$ cat config.mk
export PLATFORM = asap7
export DESIGN_NAME = clock_rate_meter
export DESIGN_NICKNAME = d
export VERILOG_FILES = /design/src/rtl/clock_rate_meter.sv
export SDC_FILE = /design/constraint.sdc
export NUM_CORES = 1
export LEC_CHECK = 0
export BUFFER_PORTS_ARGS = -buffer_cell BUFx2_ASAP7_75t_R
export CORE_MARGIN = 1
export CORE_UTILIZATION = 55
export CORNER = BC
export CTS_BUF_LIST = BUFx4_ASAP7_75t_R
export DETAILED_ROUTE_END_ITERATION = 16
export PLACE_DENSITY = 0.76
export SETUP_SLACK_MARGIN = 30.0
export SYNTH_ARGS = -nofsm -noshare
export SYNTH_HDL_FRONTEND = slang
export SYNTH_SLANG_ARGS = --single-unit
$ cat constraint.sdc
# times in ps, capacitances in fF
create_clock -name clk -period 450 [get_ports clk]
set_input_delay 0 -clock clk [delete_from_list [all_inputs] [get_ports clk]]
set_output_delay 0 -clock clk [all_outputs]
set_load 2 [all_outputs]
$ cat src/rtl/clock_rate_meter.sv
// Measures the period of a slow asynchronous square wave in clk cycles.
// Reports MAX_SPEED / period through a one-bit-per-cycle restoring divider.
module clock_rate_meter #(
  parameter int MAX_SPEED   = 50000000,
  parameter int CNT_W       = 26,
  parameter int SYNC_STAGES = 2
) (
  input  logic             clk,
  input  logic             rst,
  input  logic             sig_in,
  output logic [CNT_W-1:0] period_out,
  output logic [CNT_W-1:0] speed_out,
  output logic             valid,
  output logic             busy,
  output logic             stalled,
  output logic             overrun
);

  // state   | meaning
  // ARM     | waiting for the first rising edge, no period counted yet
  // MEASURE | counter running since the last edge, waiting for the next one
  // DIVIDE  | computing MAX_SPEED / period_out, one quotient bit per cycle
  typedef enum logic [1:0] {ARM, MEASURE, DIVIDE} state_t;

  localparam int BIT_W = $clog2(CNT_W);
  localparam logic [CNT_W-1:0] MAX_V = CNT_W'(MAX_SPEED);

  state_t state;
  logic [SYNC_STAGES-1:0] sync;
  logic hist;
  logic rise;
  logic [CNT_W-1:0] cnt;
  logic [CNT_W-1:0] divisor;
  logic [CNT_W-1:0] quo;
  logic [CNT_W-1:0] rem;
  logic [BIT_W-1:0] bit_cnt;
  logic [CNT_W:0] rem_sh;
  logic [CNT_W:0] rem_sub;
  logic [CNT_W-1:0] quo_nxt;
  logic [CNT_W-1:0] rem_nxt;

  assign rise = sync[SYNC_STAGES-1] & ~hist;

  // quo starts as the dividend and is shifted out MSB-first while quotient bits shift in
  always_comb begin
    rem_sh  = {rem, quo[CNT_W-1]};
    rem_sub = rem_sh - {1'b0, divisor};
    quo_nxt = {quo[CNT_W-2:0], ~rem_sub[CNT_W]};
    rem_nxt = rem_sub[CNT_W] ? rem_sh[CNT_W-1:0] : rem_sub[CNT_W-1:0];
  end

  always_ff @(posedge clk or negedge rst) begin
    if (!rst) begin
      state      <= ARM;
      sync       <= '0;
      hist       <= 1'b0;
      cnt        <= '0;
      divisor    <= '0;
      quo        <= '0;
      rem        <= '0;
      bit_cnt    <= '0;
      period_out <= '0;
      speed_out  <= '0;
      valid      <= 1'b0;
      busy       <= 1'b0;
      stalled    <= 1'b0;
      overrun    <= 1'b0;
    end else begin
      sync  <= {sync[SYNC_STAGES-2:0], sig_in};
      hist  <= sync[SYNC_STAGES-1];
      valid <= 1'b0;

      if (rise)
        cnt <= CNT_W'(1);
      else if (cnt != MAX_V)
        cnt <= cnt + 1'b1;

      case (state)
        ARM: begin
          if (rise)
            state <= MEASURE;
        end
        MEASURE: begin
          if (rise) begin
            period_out <= cnt;
            divisor    <= cnt;
            quo        <= MAX_V;
            rem        <= '0;
            bit_cnt    <= BIT_W'(CNT_W - 1);
            busy       <= 1'b1;
            state      <= DIVIDE;
          end else if (cnt == MAX_V) begin
            stalled    <= 1'b1;
            speed_out  <= '0;
            period_out <= '0;
            state      <= ARM;
          end
        end
        DIVIDE: begin
          quo     <= quo_nxt;
          rem     <= rem_nxt;
          bit_cnt <= bit_cnt - 1'b1;
          if (bit_cnt == '0) begin
            // an edge landing on the final step is the start of the next period, not an overrun
            speed_out <= quo_nxt;
            valid     <= 1'b1;
            stalled   <= 1'b0;
            busy      <= 1'b0;
            state     <= MEASURE;
          end else if (rise) begin
            overrun <= 1'b1;
          end
        end
        default: state <= ARM;
      endcase
    end
  end

endmodule
Word level (Yosys, flattened, before mapping) --
Cells that the tools add are included.
Storage, ports and cells: output and inout bits 56, flip-flop bits (word level) 170, input bits 3
Cells by class: reductions and logical operators 12, equal/unequal tests 10, add/subtract/negate cells 3, mux-type cells 27, bitwise logic cells 4
Operators by type and width (count):
- 26-bit 2-to-1 mux | 9
- 26-bit one-hot mux with 2 select lines | 3
- 27-bit by 26-bit subtractor with 27-bit output | 1
- 26-bit by 1-bit adder with 26-bit output (second input constant) | 1
- 26-bit equality test (second input constant) | 1
- 26-bit != test (second input constant) | 1
- 2-bit != test (second input constant) | 5
- 5-bit one-hot mux with 2 select lines | 1
- 3-bit AND reduction | 3
- 2-bit 2-to-1 mux | 4
- 1-bit 2-to-1 mux | 6
- 2-bit one-hot mux with 3 select lines | 1
- 2-bit AND reduction | 3
- 2-bit nonzero test | 3
- 5-bit logical NOT | 1
- 5-bit 2-to-1 mux | 1
- 5-bit by 1-bit subtractor with 5-bit output (second input constant) | 1
- 1-bit one-hot mux with 2 select lines | 2
- 4-bit AND reduction | 1
- 3-bit != test (second input constant) | 1
- 1-bit inverter | 3
- 2-bit by 1-bit equality test with 1-bit output (second input constant) | 1
- 2-bit equality test (second input constant) | 1
- 2-bit logical NOT | 1
- 1-bit bitwise AND | 1

Logic depth before layout (Yosys ltp) --
Gate-level depths: netlist (run 1).
depth after elaboration 4, mapped depth 13

Worst setup path after synthesis (run 1) --
No wires, ideal clock.
path kind reg-to-reg, from register cnt[3], to register cnt[23], path buffers 0, path slack 86.7 ps, period minus slack after synthesis 363.3 ps, required time 435.2 ps, cell stages (with the launch flop) 11, arrival 348.5 ps, setup time 14.8 ps, path through DFFASRHQNx1 > OR5x2 > OR5x1 > OR5x1 > OR3x2 > OR3x2 > OR3x2 > OR2x6 > OR3x1 > NAND2x1 > AND3x2
On the way: longest elaborated chain between the ends 3, elaborated cells on any way between the ends 5
Ends and longest elaborated chain:
- start: declaration | line 32 | logic [CNT_W-1:0] cnt;
- start signal: assignment | line 76 | cnt <= cnt + 1'b1;
- 26-bit by 1-bit adder with 26-bit output | line 76
- 26-bit 2-to-1 mux | line 75 | else if (cnt != MAX_V)
- 26-bit 2-to-1 mux | line 73 | if (rise)
Several ways; a longest one is shown, not always the timed one. The select of a mux whose other input is x is not followed. A chain may end at the register's enable or synchronous reset.

Worst setup path in the final report (run 1) --
from register cnt[1], to register cnt[23]
The elaborated chain is that of the path after synthesis.

==> results of run 1 <==
state kept, by name, indices dropped and copies added, names as in the netlist:
name	count
quo	26
speed_out	26
valid	1
period_out	26
stalled	1
cnt	26
busy	1
sync	2
overrun	1
hist	1
rem	26
state	2
bit_cnt	5
divisor	26
per-layer routing:
metal	part of all wire, %	wire [um]	up-vias	track usage, %
M1	-	-	3455	-
M2	38	956	5183	22.8
M3	52	1290	505	19.7
M4	8.3	208	57	1.87
M5	1.5	37	0	1.91
M6	0	0	0	0
M7	0	0	-	0
power by group:
part / leakage [nW] / total, mW / switching [mW] / internal, mW
Clock: 2.75 / 0.372 / 0.248 / 0.124
Sequential: 18.3 / 0.861 / 0.208 / 0.653
Combinational: 59.1 / 1.39 / 0.669 / 0.719
path summary, 6_finish.rpt:
path,end,cells past startpoint,startpoint,slack (ps)
min in group clk,sync[0],7,sig_in,7
worst min-delay path,cnt[17],6,rst,-3
max in group asynchronous,quo[3],6,rst,354
worst min register to register,sync[1],1,sync[0],31
worst max-delay path,cnt[23],10,cnt[1],55
worst max register to register,cnt[23],10,cnt[1],55
worst max-delay path: cells and delay by family, from the launching register on:
kind / cells / cell delay, ps
AND/OR/NAND/NOR: 10 / 309
flip-flops: 1 / 65
cell type report:
class	instances	area, um2	area share (%)
clock inverter	15	3.32	2.09
timing repair buffer	80	6.24	3.93
sequential	170	64.4	40.6
clock buffer	17	1.74	1.09
tie	170	7.44	4.68
multi-input combinational	608	67.2	42.3
inverter	113	4.94	3.11
tap	116	3.38	2.13
placed cells by master, fill, tap and decap left out, types with 4 or more instances in the layout:
| cell | netlist | final |
|---|---|---|
| BUFx4 | 0 | 17 |
| AO32x1 | 20 | 20 |
| TIEHIx1 | 1 | 170 |
| AND2x2 | 63 | 63 |
| OAI21x1 | 42 | 42 |
| NOR2x1 | 19 | 19 |
| AND3x1 | 42 | 42 |
| DFFASRHQNx1 | 170 | 170 |
| AO21x1 | 40 | 40 |
| INVx5 | 0 | 4 |
| INVx1 | 113 | 113 |
| AO221x1 | 4 | 4 |
| OA211x2 | 14 | 14 |
| XNOR2x2 | 55 | 55 |
| MAJx2 | 16 | 16 |
| OR3x2 | 4 | 4 |
| AO22x1 | 5 | 5 |
| XOR2x2 | 9 | 9 |
| OA21x2 | 29 | 29 |
| BUFx3 | 4 | 10 |
| OR3x1 | 52 | 52 |
| BUFx2 | 54 | 68 |
| OAI22x1 | 44 | 44 |
| AND4x1 | 13 | 13 |
| NAND2x1 | 74 | 73 |
| AOI21x1 | 23 | 23 |
| CKINVDCx6p67 | 0 | 4 |
| OR2x2 | 10 | 10 |
logic make-up (layout without fill, tap and decap cells):
| logic type | Yosys count | count (layout) | synth area share [%] |
|---|---|---|---|
| xor gates and xnor gates | 65 | 65 | 7.41 |
| buffers and inverters | 171 | 225 | 6.55 |
| adders and majority gates | 17 | 17 | 1.64 |
| AOI/OAI and AO/OA | 230 | 230 | 19.5 |
| and+or+nand+nor | 296 | 296 | 19.1 |
| DFF | 170 | 170 | 45.7 |
| other | 1 | 170 | 0.0310 |
timing repair:
item | in CTS | in global routing
endpoints found under the setup margin | 0 | 0
hold buffers | 11 | 0
hold endpoints to repair | 48 | 0
through the flow:
step	instance area, um2	worst slack [ps]
after floorplan	148	86.7
after global placement	153	68.6
after detailed placement	153	64.4
after CTS	158	56.9
after global routing	159	46.7
final	159	55.1
==> qor.csv, run 1 <==
stage,metric,value,unit
critical_path,worst-path maximum fanout,7,
critical_path,crit end category,flip-flop,
critical_path,critical-path cell list,OR5x2 > OR5x1 > OR5x1 > OR3x2 > OR3x2 > OR3x2 > OR2x6 > OR3x1 > NAND2x1 > AND3x2,
global_routing,largest net degree at the start of global routing,124,
timing,Final Hold Viols,6,
outcome,outcome,finished with violations,
critical_path,slowest CP cell,DFFASRHQNx1,
critical_path,WP data required,493,ps
finish,fillcell total,1279,
yosys,Netlist cell types,42,
power,PwrDens,16500,nW/um2
route,post-route ant nets,0,
clocking,Resized cells post-CTS,0,
global_routing,Overflow after GRT,0,
timing,Worst Hold Margin,-3.47,ps
timing,period utilization,87.7,%
yosys,mean post-synth cell area,0.148,um2
finish,fin util,63.6,%
route,routed wire length,2.50,mm
clocking,number of buffers created by CTS,17,
timing,Final min period,395,ps
global_routing,vias in the first global route,8358,
flow_run,maxcap violations,0,
route,via count,9200,
clocking,H-Tree Depth,4,
power,Worst VDD drop,5.09,mV
route,starting DRC count in detailed routing,264,
floorplanning,Cell Rows,58,
critical_path,Setup Crit Path Kind,flip-flop to flip-flop,
timing,RSZ-0062 raised after global routing,no,
global_routing,global-route wire length before repair,4.07,mm
critical_path,CP dominant cell by count,OR3x2,
yosys,async set or reset register ratio after synthesis,100,%
finish,ANT cells,0,
critical_path,Startpoint Class,flip-flop,
route,mean routed wirelength per cell,1.94,um
finish,share of layout cells above drive strength 1,28.0,%
yosys,largest cells by area after synthesis,"DFFASRHQNx1 (46%), XNOR2x2 (6.3%), NAND2x1 (4.6%)",
yosys,part of the Yosys area used for sequential elements,45.7,%
route,TritonRoute pass-1 iters,4,
yosys,"flops & latches, synth",170,
yosys,Synth Warn #,1,
finish,Area growth syn-to-layout,12.7,%
timing,Final Max Tran Viols,0,
finish,"non-filler cells, final",1289,
route,DRC viols,0,
timing,Slew @ Worst Pin,298,ps
floorplanning,core area,249,um2
floorplanning,Horiz. Die Dim,18.0,um
placement,Cells after DPL,1245,
clocking,clock buffer depth,2,
worst_hold_path,worst min path class,primary input to async pin,
floorplanning,Initial Util,56.5,%
clocking,Sink Count,170,
yosys,Syn Inst Count,950,
yosys,most frequent cell after synthesis,DFFASRHQNx1,
timing,Fmax achieved,2.53,GHz
timing,final setup fails,0,
clocking,# Post-CTS Setup Buffers,0,
clocking,clock root buffer,BUFx4,
route,Vias/cell,7.14,
yosys,"top cells by count, synth","DFFASRHQNx1 (170), INVx1 (113), NAND2x1 (74), AND2x2 (63), XNOR2x2 (55)",
finish,final layout net count,1164,
timing,Layout Skew,6.59,ps
yosys,Synth area leader,DFFASRHQNx1,
yosys,Syn Std Cell Area,141,um2
placement,gpl congestion,0.577,
power,Pwr Total,2.62,mW
clocking,CTS tree,done,
placement,DP HPWL,1.76,mm
power,LEAKAGE,80.1,nW
outcome,failing checks,hold timing,
yosys,ys flop type,DFFASRHQNx1,
global_routing,gr usage total,9.45,%
timing,Slew headroom,6.73,%
placement,port bufs,58,
critical_path,largest stage delay on the critical path,65,ps
floorplanning,I/O Pins,59,
floorplanning,die area,324,um2
critical_path,Critical Path AT,438,ps
timing,TNS Setup,0,ps
clocking,clock-pin slew on the worst setup and hold paths,27,ps
clocking,Clock Latency Late Sink,60,ps
floorplanning,Die Span Y,18.0,um
yosys,Yosys top cell area share,45.7,%
Power figures use the tool's default switching activity.
==> run 2: changes to the inputs <==
--- a/config.mk
+++ b/config.mk
@@ -6,12 +6,12 @@
 export NUM_CORES = 1
 export LEC_CHECK = 0
 export BUFFER_PORTS_ARGS = -buffer_cell BUFx2_ASAP7_75t_R
-export CORE_MARGIN = 1
 export CORE_UTILIZATION = 55
 export CORNER = BC
 export CTS_BUF_LIST = BUFx4_ASAP7_75t_R
 export DETAILED_ROUTE_END_ITERATION = 16
 export PLACE_DENSITY = 0.76
+export REMOVE_ABC_BUFFERS = 1
 export SETUP_SLACK_MARGIN = 30.0
 export SYNTH_ARGS = -nofsm -noshare
 export SYNTH_HDL_FRONTEND = slang
==> run 2 against run 1 <==
Against the previous run:
- the flow now finishes without violations
- via count is 0.65% higher
- final cell count is 0.16% higher
- utilization is 0.18 points higher
- non-clock buffer count is 2 higher
- largest cell class unchanged
==> qor.csv, run 2 (same netlist as run 1, synthesis figures left out) <==
stage,metric,value,unit,change
outcome,outcome,finished clean,,
floorplanning,I/O Pins,59,,unchanged
global_routing,vias in the first global route,8353,,-0.060%
power,Comb pwr share,52.8,%,about the same
timing,"Worst Setup Slack, final",54.1,ps,-1.02 ps
clocking,Sink Count,170,,unchanged
placement,worst slack at placement,63.3,ps,-1.04 ps
critical_path,Worst R2R Setup Slack,54,ps,about the same
finish,"Design Area, Final",159,um2,+0.28%
placement,gpl congestion,0.577,,about the same
clocking,H-Tree Depth,4,,unchanged
timing,RSZ-0062 raised after global routing,no,,
route,post-route ant nets,0,,unchanged
global_routing,global-route wire length before repair,4.11,mm,+1.0%
route,starting DRC count in detailed routing,205,,-22%
route,mean routed wirelength per cell,1.94,um,+0.37%
route,via count,9260,,+0.65%
timing,Final min period,396,ps,+1.02 ps
timing,Final Hold Viols,0,,-6
floorplanning,Die Span Y,18.0,um,unchanged
power,LEAKAGE,80.4,nW,+0.38%
clocking,Clock Latency Late Sink,61,ps,about the same
floorplanning,Horiz. Die Dim,18.0,um,unchanged
timing,Slew headroom,22.6,%,+16 points
finish,Area growth syn-to-layout,13.0,%,
clocking,Resized cells post-CTS,0,,unchanged
clocking,CTS tree,done,,
floorplanning,Cell Rows,58,,unchanged
critical_path,Reg2Reg Launch Point,cnt[0],,
critical_path,r2r worst-path depth,10,,unchanged
timing,Layout Skew,7.51,ps,+0.923 ps
global_routing,Overflow after GRT,0,,unchanged
critical_path,WP data required,494,ps,about the same
global_routing,largest net degree at the start of global routing,69,,-44%
worst_hold_path,Worst Hold Path Cells,7,,
worst_hold_path,min-delay src,sig_in,,
finish,most frequent cells in the layout,"DFFASRHQNx1 (170), TIEHIx1 (170), INVx1 (113), NAND2x1 (73), BUFx2 (69)",,
power,clock share of power,14.3,%,about the same
placement,DP HPWL,1.75,mm,-0.39%
timing,final setup fails,0,,unchanged
critical_path,worst-path maximum fanout,8,,+1
floorplanning,core area,249,um2,unchanged
flow_run,maxcap violations,0,,unchanged
placement,Cells after DPL,1246,,+0.080%
timing,TNS Setup,0,ps,unchanged
placement,placed cell areas,153,um2,+0.13%
power,Pwr Total,2.63,mW,+0.29%
worst_hold_path,Min-Delay Endpoint,sync[0],,
critical_path,Startpoint Class,flip-flop,,
global_routing,gr usage total,9.59,%,+0.14 points
clocking,hold_buf cts,11,,unchanged
clocking,number of buffers created by CTS,17,,unchanged
finish,area of the multi-input gates,67.2,um2,unchanged
power,Flop pwr share,32.9,%,about the same
route,TritonRoute pass-1 iters,5,,+1
finish,fillcell total,1291,,+0.94%
clocking,clock root buffer,BUFx4,,
finish,ANT cells,0,,unchanged
finish,share of layout cells above drive strength 1,28.2,%,+0.12 points
placement,port bufs,58,,unchanged
clocking,clock buffer depth,2,,unchanged
power,Switching Share,42.8,%,-0.093 points
power,switching power total,1.13,mW,about the same
finish,"non-filler cells, final",1291,,+0.16%
critical_path,r2r endpoint,cnt[23],,
clocking,clock-pin slew on the worst setup and hold paths,27,ps,about the same
critical_path,crit end category,flip-flop,,
route,routed wire length,2.51,mm,+0.52%
timing,Slew @ Worst Pin,248,ps,-50.7 ps
critical_path,Critical Path AT,440,ps,+2 ps
finish,FF/Latch Area,64.4,um2,unchanged
timing,period utilization,88.0,%,+0.23 points
critical_path,Setup Crit Path Kind,flip-flop to flip-flop,,
power,Worst VDD drop,6.10,mV,+20%
worst_hold_path,worst min path class,primary input to flip-flop,,
power,Int Pwr,1.50,mW,+0.45%
floorplanning,die area,324,um2,unchanged
route,DRC viols,0,,unchanged
finish,final layout net count,1166,,+0.17%
timing,Final Max Tran Viols,0,,unchanged
route,Vias/cell,7.17,,+0.50%
clocking,# Post-CTS Setup Buffers,0,,unchanged
power,PwrDens,16500,nW/um2,about the same
floorplanning,Initial Util,56.5,%,unchanged
timing,Fmax achieved,2.53,GHz,-0.26%
run 2: cell count changes in the layout (fill, tap and decap cells not counted), sizes merged:
cell,change
BUF,+3
INV,-2
CKINVDC,+1
run 2: cell type report:
type	count	area share, %
repair buffers	82	4.08
clock inverters	14	2.14
well taps	116	2.13
inverters	113	3.11
multi-input cells	608	42.2
tie cells	170	4.67
flip-flops and latches	170	40.5
clock buffers	18	1.15
run 2: critical path: stages (launching register included):
cell and delay [ps]:
DFFASRHQNx1 67, OR5x2 53, OR5x1 44, OR5x1 43
OR3x2 31, OR3x2 31, OR3x2 30, OR2x6 22
OR3x1 25, NAND2x1 9, AND3x2 21
run 2: layer usage:
layer / GRT usage, % / part of all wire (%) / vias up / routed length, um
M5: 1.96 / 2.0 / 0 / 50
M3: 19.8 / 52 / 486 / 1300
M7: 0 / 0 / - / 0
M2: 23.1 / 38 / 5266 / 958
M6: 0 / 0 / 0 / 0
M1: - / - / 3459 / -
M4: 2.12 / 8.1 / 49 / 204
run 2: metrics by stage:
step	hold WS, ps	util (%)
6_report	7.14	63.8
5_1_grt	3.33	63.8
4_1_cts	2.77	63.7
3_5_place_dp	1.13	61.3
3_3_place_gp	1.14	61.3
2_1_floorplan	-16.9	-
run 2: power by group through the flow:
stage | Sequential, mW | Combinational, mW | Clock, mW
finish | 0.866 | 1.39 | 0.376
CTS | 0.863 | 1.38 | 0.378
detailed placement | 0.878 | 1.38 | 0
floorplan | 0.859 | 1.23 | 0
global route | 0.879 | 1.44 | 0.396
global placement | 0.875 | 1.37 | 0
run 2: worst max-delay path by stage:
stage               cells after the start     start      end
global placement                       10    cnt[0]  cnt[23]
detailed placement                     10    cnt[0]  cnt[23]
global route                           10    cnt[0]  cnt[23]
CTS                                    10    cnt[0]  cnt[23]
finish                                 10    cnt[0]  cnt[23]
floorplan                               4  state[1]  quo[10]
==> run 3: changes to the inputs <==
--- a/config.mk
+++ b/config.mk
@@ -11,6 +11,7 @@
 export CTS_BUF_LIST = BUFx4_ASAP7_75t_R
 export DETAILED_ROUTE_END_ITERATION = 16
 export PLACE_DENSITY = 0.76
+export RECOVER_POWER = 25
 export REMOVE_ABC_BUFFERS = 1
 export SETUP_SLACK_MARGIN = 30.0
 export SYNTH_ARGS = -nofsm -noshare
==> run 3 against run 2 <==
Against the previous run:
- final cell count unchanged
- count of clock-buffer cells in the layout unchanged
- non-clock buffer count unchanged
==> qor.csv, run 3 (same netlist as run 1, synthesis figures left out) <==
stage,metric,value,unit,change
route,DRC viols,0,,unchanged
timing,Final min period,396,ps,-0.00150 ps
timing,Slew headroom,22.6,%,about the same
critical_path,"Buf+Inv Stages, Crit Path",0,,unchanged
placement,port bufs,58,,unchanged
timing,period utilization,88.0,%,about the same
clocking,clock root buffer,BUFx4,,
timing,Slew @ Worst Pin,248,ps,+0.00563 ps
finish,area of the multi-input gates,67.2,um2,unchanged
floorplanning,Cell Rows,58,,unchanged
critical_path,CP dominant cell by count,OR3x2,,
critical_path,critical-path cell list,OR5x2 > OR5x1 > OR5x1 > OR3x2 > OR3x2 > OR3x2 > OR2x6 > OR3x1 > NAND2x1 > AND3x2,,
route,post-route ant nets,0,,unchanged
power,PwrDens,16500,nW/um2,about the same
global_routing,Overflow after GRT,0,,unchanged
finish,FF/Latch Area,64.4,um2,unchanged
floorplanning,core area,249,um2,unchanged
route,Vias/cell,7.17,,about the same
route,starting DRC count in detailed routing,205,,unchanged
critical_path,Critical Path AT,440,ps,about the same
route,routed wire length,2.51,mm,unchanged
clocking,number of buffers created by CTS,17,,unchanged
timing,final setup fails,0,,unchanged
route,TritonRoute pass-1 iters,5,,unchanged
placement,worst slack at placement,63.3,ps,unchanged
power,Worst VDD drop,6.10,mV,about the same
route,mean routed wirelength per cell,1.94,um,unchanged
critical_path,crit end category,flip-flop,,
clocking,clock-pin slew on the worst setup and hold paths,27,ps,about the same
clocking,H-Tree Depth,4,,unchanged
placement,gpl congestion,0.577,,unchanged
finish,ANT cells,0,,unchanged
critical_path,Top Family by Delay on Critical Path,simple AND/OR/NAND/NOR gates,,
global_routing,largest net degree at the start of global routing,69,,unchanged
finish,share of layout cells above drive strength 1,28.2,%,unchanged
finish,most frequent cells in the layout,"DFFASRHQNx1 (170), TIEHIx1 (170), INVx1 (113), NAND2x1 (73), BUFx2 (72)",,
finish,Area growth syn-to-layout,12.9,%,about the same
global_routing,global-route wire length before repair,4.11,mm,unchanged
floorplanning,Die Span Y,18.0,um,unchanged
critical_path,Startpoint Class,flip-flop,,
global_routing,gr usage total,9.59,%,unchanged
placement,DP HPWL,1.75,mm,unchanged
outcome,outcome,finished clean,,
clocking,Clock Latency Late Sink,61,ps,about the same
timing,Final Hold Viols,0,,unchanged
critical_path,largest stage delay on the critical path,67,ps,about the same
critical_path,WP data required,494,ps,about the same
clocking,# Post-CTS Setup Buffers,0,,unchanged
timing,RSZ-0062 raised after global routing,no,,
floorplanning,I/O Pins,59,,unchanged
floorplanning,Initial Util,56.5,%,unchanged
clocking,CTS tree,done,,
timing,Final Max Tran Viols,0,,unchanged
timing,"Worst Setup Slack, final",54.1,ps,+0.00150 ps
power,LEAKAGE,80.3,nW,-0.16%
route,via count,9258,,-0.022%
clocking,Sink Count,170,,unchanged
finish,final layout net count,1166,,unchanged
global_routing,vias in the first global route,8353,,unchanged
timing,Fmax achieved,2.53,GHz,about the same
floorplanning,Horiz. Die Dim,18.0,um,unchanged
floorplanning,die area,324,um2,unchanged
timing,TNS Setup,0,ps,unchanged
flow_run,maxcap violations,0,,unchanged
worst_hold_path,worst min path class,primary input to flip-flop,,
finish,fillcell total,1293,,+0.15%
clocking,clock buffer depth,2,,unchanged
critical_path,slowest CP cell,DFFASRHQNx1,,
timing,Layout Skew,7.51,ps,unchanged
critical_path,Setup Crit Path Kind,flip-flop to flip-flop,,
critical_path,worst-path maximum fanout,8,,unchanged
==> run 3: changes by cell type in the layout (fill, tap and decap cells not counted) <==
cell	change
BUFx6f	-1
BUFx3	-2
BUFx2	+3
==> run 3: layer usage <==
layer	vias up	part of all wire, %	GRT usage (%)	routed length [um]
M1	3459	-	-	-
M2	5264	38	23.1	957
M3	486	52	19.8	1300
M4	49	8.1	2.12	204
M5	0	2.0	1.96	50
M6	0	0	0	0
M7	-	0	0	0
==> run 3: path summary, 6_finish.rpt <==
check                         from         end  slack [ps]  depth (start not counted)
setup / recovery            cnt[0]     cnt[23]          54                         10
hold / removal              sig_in     sync[0]           7                          7
setup reg to reg            cnt[0]     cnt[23]          54                         10
hold reg to reg            sync[0]     sync[1]          33                          1
max in group asynchronous      rst     quo[23]         349                          6
min in group asynchronous      rst  divisor[4]          28                          6
==> run 3: power breakdown <==
part           internal [mW]  switching (mW)  leakage, nW
clock                  0.128           0.248         2.79
combinational          0.721           0.664         59.2
sequential             0.653           0.213         18.3
total                   1.50            1.13         80.3
==> run 3: stage by stage <==
stage	std cells	power [mW]	cell area (um2)	util, %	hold WS [ps]
3_5_place_dp	1246	2.26	153	61.3	1.13
2_1_floorplan	1061	2.09	144	-	-16.9
3_3_place_gp	1246	2.24	153	61.3	1.14
4_1_cts	1289	2.63	159	63.7	2.77
5_1_grt	1291	2.72	159	63.8	3.33
6_report	1291	2.63	159	63.8	7.14
==> run 3: layout make-up <==
type                       count  share of cell area [%]
clock buffer                  18                    1.16
inverter                     113                    3.11
clock inverter                14                    2.15
timing repair buffer          82                    4.02
tap                          116                    2.13
multi-input combinational    608                    42.3
sequential                   170                    40.5
tie                          170                    4.68
==> run 3: worst reg2reg max path, stage delays in order (launching register included) <==
cell,delay [ps]
DFFASRHQNx1,67
OR5x2,54
OR5x1,45
OR5x1,44
OR3x2,31
OR3x2,31
OR3x2,30
OR2x6,22
OR3x1,26
NAND2x1,9
AND3x2,21
==> run 3: timing repair <==
action                                 4_1_cts  5_1_grt
hold buffers                                11        1
endpoints found under the hold margin       69        3
resized for setup                            0        0
